`src/rtl/op2bit_pkg.sv`:
```
// Shared defaults and shift-mode encoding for the op2bit shifter stage.
package op2bit_pkg;

  localparam int unsigned OP2BIT_WIDTH = 32;
  localparam int unsigned OP2BIT_SHAMT = 2;

  typedef enum logic [1:0] {
    MODE_PASS = 2'd0,
    MODE_SRL  = 2'd1,
    MODE_SRA  = 2'd2,
    MODE_ROR  = 2'd3
  } shift_mode_e;

  // Priority decode: op gates everything, rotate overrides sra.
  function automatic shift_mode_e decode_mode(input logic op, input logic rotate,
                                              input logic sra);
    shift_mode_e mode;
    if (!op) begin
      mode = MODE_PASS;
    end else if (rotate) begin
      mode = MODE_ROR;
    end else if (sra) begin
      mode = MODE_SRA;
    end else begin
      mode = MODE_SRL;
    end
    return mode;
  endfunction

endpackage

```
`src/rtl/op2bit_core.sv`:
```
// Combinational mode decode and fixed-distance shift/rotate mux.
module op2bit_core
  import op2bit_pkg::*;
#(
  parameter int unsigned WIDTH = OP2BIT_WIDTH,
  parameter int unsigned SHAMT = OP2BIT_SHAMT
) (
  input  logic             i_sra,
  input  logic             i_rotate,
  input  logic             i_op,
  input  logic [WIDTH-1:0] i_a,
  output logic [WIDTH-1:0] o_result_c
);

  shift_mode_e w_mode;

  assign w_mode = decode_mode(i_op, i_rotate, i_sra);

  // Select pass-through or one of the three right-shift flavours.
  always_comb begin
    o_result_c = i_a;
    unique case (w_mode)
      MODE_PASS: o_result_c = i_a;
      MODE_SRL:  o_result_c = {{SHAMT{1'b0}}, i_a[WIDTH-1:SHAMT]};
      MODE_SRA:  o_result_c = {{SHAMT{i_a[WIDTH-1]}}, i_a[WIDTH-1:SHAMT]};
      MODE_ROR:  o_result_c = {i_a[SHAMT-1:0], i_a[WIDTH-1:SHAMT]};
      default:   o_result_c = i_a;
    endcase
  end

endmodule

```
`src/rtl/op2bit.sv`:
```
// Shift-by-SHAMT barrel-shifter stage with a registered output.
module op2bit
  import op2bit_pkg::*;
#(
  parameter int unsigned WIDTH = OP2BIT_WIDTH,
  parameter int unsigned SHAMT = OP2BIT_SHAMT
) (
  input  logic             clk,
  input  logic             rst_n,
  input  logic             sra,
  input  logic             rotate,
  input  logic             op,
  input  logic [WIDTH-1:0] a,
  output logic [WIDTH-1:0] out1
);

  logic [WIDTH-1:0] w_result;
  logic [WIDTH-1:0] r_out;

  op2bit_core #(
    .WIDTH (WIDTH),
    .SHAMT (SHAMT)
  ) u_core (
    .i_sra      (sra),
    .i_rotate   (rotate),
    .i_op       (op),
    .i_a        (a),
    .o_result_c (w_result)
  );

  // Output register; reset clears it immediately and discards any pending result.
  always_ff @(posedge clk or negedge rst_n) begin
    if (!rst_n) begin
      r_out <= '0;
    end else begin
      r_out <= w_result;
    end
  end

  assign out1 = r_out;

endmodule

```
`config.mk`:
```
export PLATFORM = asap7
export DESIGN_NAME = op2bit
export DESIGN_NICKNAME = d
export VERILOG_FILES = /design/src/rtl/op2bit_pkg.sv /design/src/rtl/op2bit_core.sv /design/src/rtl/op2bit.sv
export SDC_FILE = /design/constraint.sdc
export NUM_CORES = 1
export LEC_CHECK = 0
export ABC_AREA = 1
export BUFFER_PORTS_ARGS = -buffer_cell BUFx2_ASAP7_75t_R
export CORE_MARGIN = 2
export CORE_UTILIZATION = 53
export CORNER = WC
export CTS_CLUSTER_DIAMETER = 10
export DETAILED_ROUTE_END_ITERATION = 16
export PLACE_DENSITY = 0.86
export SKIP_CTS_REPAIR_TIMING = 1
export SYNTH_ARGS = -nofsm -noshare
export SYNTH_HDL_FRONTEND = slang
export SYNTH_SLANG_ARGS = --single-unit
```
`constraint.sdc`:
```
# times in ps, capacitances in fF
create_clock -name clk -period 348 [get_ports clk]
set_input_delay 52.2 -clock clk [delete_from_list [all_inputs] [get_ports clk]]
set_output_delay 52.2 -clock clk [all_outputs]
set_load 3 [all_outputs]
```
# Word-level counts from Yosys, hierarchy flattened
# Index checks and enable logic that the tools add are counted.
# classes
muxes,4
n_eq_ne,3
n_reduce_logical,1
# ops
op,n
32-bit one-hot mux with 4 select lines,1
2-bit 2-to-1 mux,3
"2-bit == test, second input constant",2
"2-bit by 1-bit == test with 1-bit output, second input constant",1
2-bit logical NOT,1
# word_totals
regBits,32
out_inout_bits,32
wordCells,9
input_bits,37

# Depth between registers and ports, before layout
# logic_depth
ltp_word,5
mapped_depth,5
depth_no_buf,5

# Modules after synthesis
# Synthesis repeated with hierarchy kept, for this count alone.
# unflattened
cells_unflattened,140
area_unflattened_um2,21.899
# by_module_without_submodules
module,cells_per_inst,instances,area_per_inst_um2,seq_area_each_um2
op2bit,65,1,14.507,12.131
op2bit_core,75,1,7.392,0.000

# Least setup slack after synthesis
# OpenSTA, ideal clock, no wires.
# synth_timing
path_type,input port to flip-flop
start,input rotate
end,register r_out[30] (netlist: out1[30])
stages,5
n_path_buf,0
t_required_ps,311.6
path_slack_ps,171.2
setup_time_ps,36.4
t_arrival_ps,140.4
path_cell_list,INVx1 NAND2x1 AOI21x1 NOR2x1 OAI21x1
# synth_between
elab_chain_cells,4
word_cells_on_any_way,7
cone_classes,eq/ne: 3; mux: 3; reduce/logical: 1
# synth_rtl
element,line_no,rtl
"start, declared",op2bit.sv:11,"input logic rotate,"
2-bit 2-to-1 mux *,op2bit_pkg.sv:20,end else if (rotate) begin
2-bit 2-to-1 mux *,op2bit_pkg.sv:18,if (!op) begin
2-bit == test (tied with other cells),op2bit_core.sv:22,unique case (w_mode)
32-bit one-hot mux with 4 select lines *,op2bit_core.sv:22,
via u_core.o_result_c[30],op2bit_core.sv:12,output logic [WIDTH-1:0] o_result_c
"end signal, assigned",op2bit.sv:36,r_out <= w_result;
"end, declared",op2bit.sv:18,logic [WIDTH-1:0] r_out;
# The timed path passes the listed nets; every way through them passes the cells marked *.

# Worst setup path in the final report
# layout_timing
start,register r_out[4] (netlist: out1[4])
end,output out1[4]
# layout_lines
element,line_no,rtl
"end, declared",op2bit.sv:14,output logic [WIDTH-1:0] out1
# No word-level cell between the ends.

==> report_table.html <==
<table>
<tr><th>Metric</th><th>Value</th></tr>
<tr><th colspan="2">Yosys</th></tr>
<tr><td>Post-synthesis area per instance</td><td>0.1444 sq um</td></tr>
<tr><td>Post-Synthesis Cells</td><td>147</td></tr>
<tr><td>Flip-flop and latch count after synthesis</td><td>32</td></tr>
<tr><td>Count of unique library cells instantiated by Yosys</td><td>14</td></tr>
<tr><td>Share of synthesized area occupied by flip-flops and latches</td><td>between 50% and 60%</td></tr>
<tr><td>Count of yosys warnings during synthesis</td><td>1</td></tr>
<tr><td>Summed instance area of the synthesized netlist</td><td>~21 sq um</td></tr>
<tr><th colspan="2">Detailed routing</th></tr>
<tr><td>Number of search-and-repair iterations in the first detailed-routing pass</td><td>2</td></tr>
<tr><td>DRC Markers</td><td>0</td></tr>
<tr><td>Remaining antenna violation count</td><td>0</td></tr>
<tr><td>Via density</td><td>between 5 and 6</td></tr>
<tr><td>Total via count in the routed design</td><td>roughly 1500</td></tr>
<tr><td>Mean routed wirelength per cell</td><td>roughly 1.5 microns</td></tr>
<tr><td>Number of design-rule violations left by the first detailed-router iteration</td><td>32</td></tr>
<tr><td>Final wirelength</td><td>between 400 and 500 microns</td></tr>
<tr><th colspan="2">CTS</th></tr>
<tr><td>Clock-pin slew on the worst setup and hold paths</td><td>~42 ps</td></tr>
<tr><td>Worst-case clock buffer depth</td><td>2</td></tr>
<tr><td>Root buf cell</td><td>BUFx2_ASAP7_75t_R</td></tr>
<tr><td>TritonCTS clock tree</td><td>built</td></tr>
<tr><td>Htree depth</td><td>2</td></tr>
<tr><td>Number of buffers inserted during clock tree synthesis</td><td>5</td></tr>
<tr><td>Clock Sink Count</td><td>32</td></tr>
<tr><th colspan="2">Worst setup path</th></tr>
<tr><td>Maximum fanout count along the critical path</td><td>1</td></tr>
<tr><td>Data arrival time of the critical path</td><td>~220 ps</td></tr>
<tr><td>Start point of the critical path</td><td>out1[4]</td></tr>
<tr><td>Endpoint class of the critical path</td><td>output pin</td></tr>
<tr><td>Classification of the worst setup path</td><td>reg -&gt; out</td></tr>
<tr><td>Kind of start point of the critical path</td><td>register</td></tr>
<tr><td>Data required time of the worst path</td><td>roughly 300 ps</td></tr>
<tr><td>Crit path max-delay cell type</td><td>DFFASRHQNx1_ASAP7_75t_R</td></tr>
<tr><td>Cell Chain, Critical Path</td><td>INVx1 -&gt; BUFx2</td></tr>
<tr><td>Biggest cell delay along the critical path</td><td>between 90 and 100 ps</td></tr>
<tr><th colspan="2">Floorplanning</th></tr>
<tr><td>Area of the die</td><td>roughly 110 sq um</td></tr>
<tr><td>Cell Rows</td><td>22</td></tr>
<tr><td>Number of top-level pins</td><td>slightly below 70</td></tr>
<tr><td>Initial core utilization</td><td>57.05%</td></tr>
<tr><td>Area inside the core boundary</td><td>37.21 sq um</td></tr>
<tr><td>Die extent in y</td><td>10.33 microns</td></tr>
<tr><td>Width of the die</td><td>~10 microns</td></tr>
<tr><th colspan="2">Layout</th></tr>
<tr><td>Layout cell share with drive strength beyond 1</td><td>between 50 and 60%</td></tr>
<tr><td>Area added between synthesis and finish</td><td>37.09%</td></tr>
<tr><td>Total number of nets in the final design</td><td>around 290</td></tr>
<tr><td>Leading cell type in the layout, fill and taps excluded</td><td>BUFx2_ASAP7_75t_R</td></tr>
<tr><td>Number of flip-flops under the largest register name</td><td>32</td></tr>
<tr><td>Commonest non-fill, non-tap cells in the layout</td><td>77 x BUFx2_ASAP7_75t_R, 37 x INVx1_ASAP7_75t_R, 32 x DFFASRHQNx1_ASAP7_75t_R, 32 x TIEHIx1_ASAP7_75t_R, 30 x AND2x2_ASAP7_75t_R</td></tr>
<tr><td>Diode insertion count for antenna repair</td><td>0</td></tr>
<tr><th colspan="2">GRT</th></tr>
<tr><td>Wire length of the first global-routing pass</td><td>~700 microns</td></tr>
<tr><td>Remaining global-route overflow</td><td>0</td></tr>
<tr><td>Fraction of M4 tracks used by global routing</td><td>3.418%</td></tr>
<tr><td>Largest net degree at the start of global routing</td><td>33</td></tr>
<tr><td>M2 demand-to-capacity share in global routing</td><td>under 10%</td></tr>
<tr><td>Via count of the first global-routing pass</td><td>about 1500</td></tr>
<tr><td>Global Route M3 Usage</td><td>about 10%</td></tr>
<tr><td>Busiest layer in global routing</td><td>M3</td></tr>
<tr><td>Total track usage</td><td>between 5 and 6%</td></tr>
<tr><th colspan="2">STA</th></tr>
<tr><td>Worst-margin pin slew</td><td>a little over 200 ps</td></tr>
<tr><td>Time the worst path needs with I/O delays and setup</td><td>~270 ps</td></tr>
<tr><td>Max-slew violation count</td><td>0</td></tr>
<tr><td>Final Setup Violations</td><td>0</td></tr>
<tr><td>Headroom to the max-slew limit</td><td>36.37%</td></tr>
<tr><td>Number of hold-slack violations in the final timing report</td><td>0</td></tr>
<tr><td>RSZ-0062 raised after global routing</td><td>no</td></tr>
<tr><td>Sum of negative setup slack</td><td>0 ps</td></tr>
<tr><td>Period Utilization, post-route</td><td>78.69%</td></tr>
<tr><td>Maximum clock frequency</td><td>~3700 MHz</td></tr>
<tr><th colspan="2">Placed design</th></tr>
<tr><td>Number of buffers inserted by port buffering</td><td>a little under 70</td></tr>
<tr><td>Weighted congestion at the end of routability-driven global placement</td><td>around 0.51</td></tr>
<tr><td>Final HPWL from detailed placement</td><td>385.3 microns</td></tr>
<tr><th colspan="2">Hold path</th></tr>
<tr><td>Instance count along the most critical hold path</td><td>2</td></tr>
<tr><td>Tightest Hold Check Type</td><td>in -&gt; reg</td></tr>
<tr><td>Min-Delay Endpoint</td><td>out1[5]</td></tr>
<tr><td>Startpoint of the worst hold path</td><td>a[5]</td></tr>
<tr><th colspan="2">Power and ir drop</th></tr>
<tr><td>Maximum vdd drop</td><td>roughly 2000 uV</td></tr>
<tr><td>Total leakage power</td><td>263.9 nW</td></tr>
<tr><td>Total Power</td><td>0.1688 mW</td></tr>
<tr><td>Power Density</td><td>between 5000 and 6000 nW/um^2</td></tr>
<tr><th colspan="2">Job</th></tr>
<tr><td>Max-capacitance violation count</td><td>0</td></tr>
<tr><th colspan="2">Status</th></tr>
<tr><td>Run status</td><td>finished clean</td></tr>
</table>
how the worst max path moves through the flow:
stage	slack (ps)	endpoint
2_1_floorplan	171	out1[30]
3_3_place_gp	58	out1[2]
3_5_place_dp	54	out1[3]
4_1_cts	70	out1[10]
5_1_grt	61	out1[12]
6_report	74	out1[4]
power by group:
part / internal [mW] / switching [mW] / leakage, nW / total [mW]
clock network: 0.0230 / 0.0248 / 9.90 / 0.0478
logic: 0.0215 / 0.0233 / 177 / 0.0449
registers: 0.0741 / 0.00183 / 77.3 / 0.0761
total: 0.119 / 0.0500 / 264 / 0.169
synthesized netlist by cell type, drive strengths merged:
| cell type | instances | area, sq um |
|---|---|---|
| AND2 | 30 | 2.624 |
| AO21 | 32 | 3.222 |
| AOI21 | 2 | 0.2333 |
| BUF | 6 | 0.7290 |
| DFFASRHQN | 32 | 12.13 |
| INV | 38 | 1.691 |
| NAND2 | 4 | 0.3499 |
| NOR2 | 1 | 0.08748 |
| OAI21 | 1 | 0.1166 |
| TIEHI | 1 | 0.04374 |
logic make-up (layout without fill, tap and decap cells):
| group | after synthesis | count (layout) | share of synthesized area [%] |
|---|---|---|---|
| other | 1 | 32 | 0.2060 |
| buffers and inverters | 44 | 117 | 11.40 |
| AO/OA/AOI/OAI | 35 | 35 | 16.83 |
| AND/OR/NAND/NOR | 35 | 35 | 14.42 |
| flip-flops | 32 | 32 | 57.14 |
worst max-delay path: cells and delay by family, from the launching register on:
kind / cells / cell delay (ps)
flip-flops: 1 / 94
buffers and inverters: 2 / 54
metrics by stage:
step,hold WS [ps],instances,util (%),instance area (sq um),setup slack [ps]
2_1_floorplan,23.95,178,-,22.58,171.2
3_3_place_gp,89.40,286,76.10,28.31,57.94
3_5_place_dp,89.49,286,76.10,28.31,53.61
4_1_cts,1.047,293,77.82,28.96,70.17
5_1_grt,0.4289,295,78.21,29.10,60.59
6_report,7.473,295,78.21,29.10,74.18
final cells by class:
type | count | area (sq um)
Sequential cell | 32 | 12.13
Tie cell | 32 | 1.400
Fill cell | 188 | 8.106
Multi-Input combinational cell | 70 | 6.634
Clock buffer | 7 | 0.6415
Timing Repair Buffer | 72 | 5.322
Inverter | 38 | 1.691
Tap cell | 44 | 1.283
per-layer routing:
metal  routed length [microns]  up-vias
M7                           0        -
M6                           0        0
M3                         209      106
M5                          48        0
M2                         135      731
M4                          51       47
M1                           -      605
Note: power is estimated with default switching activity, not from simulation.
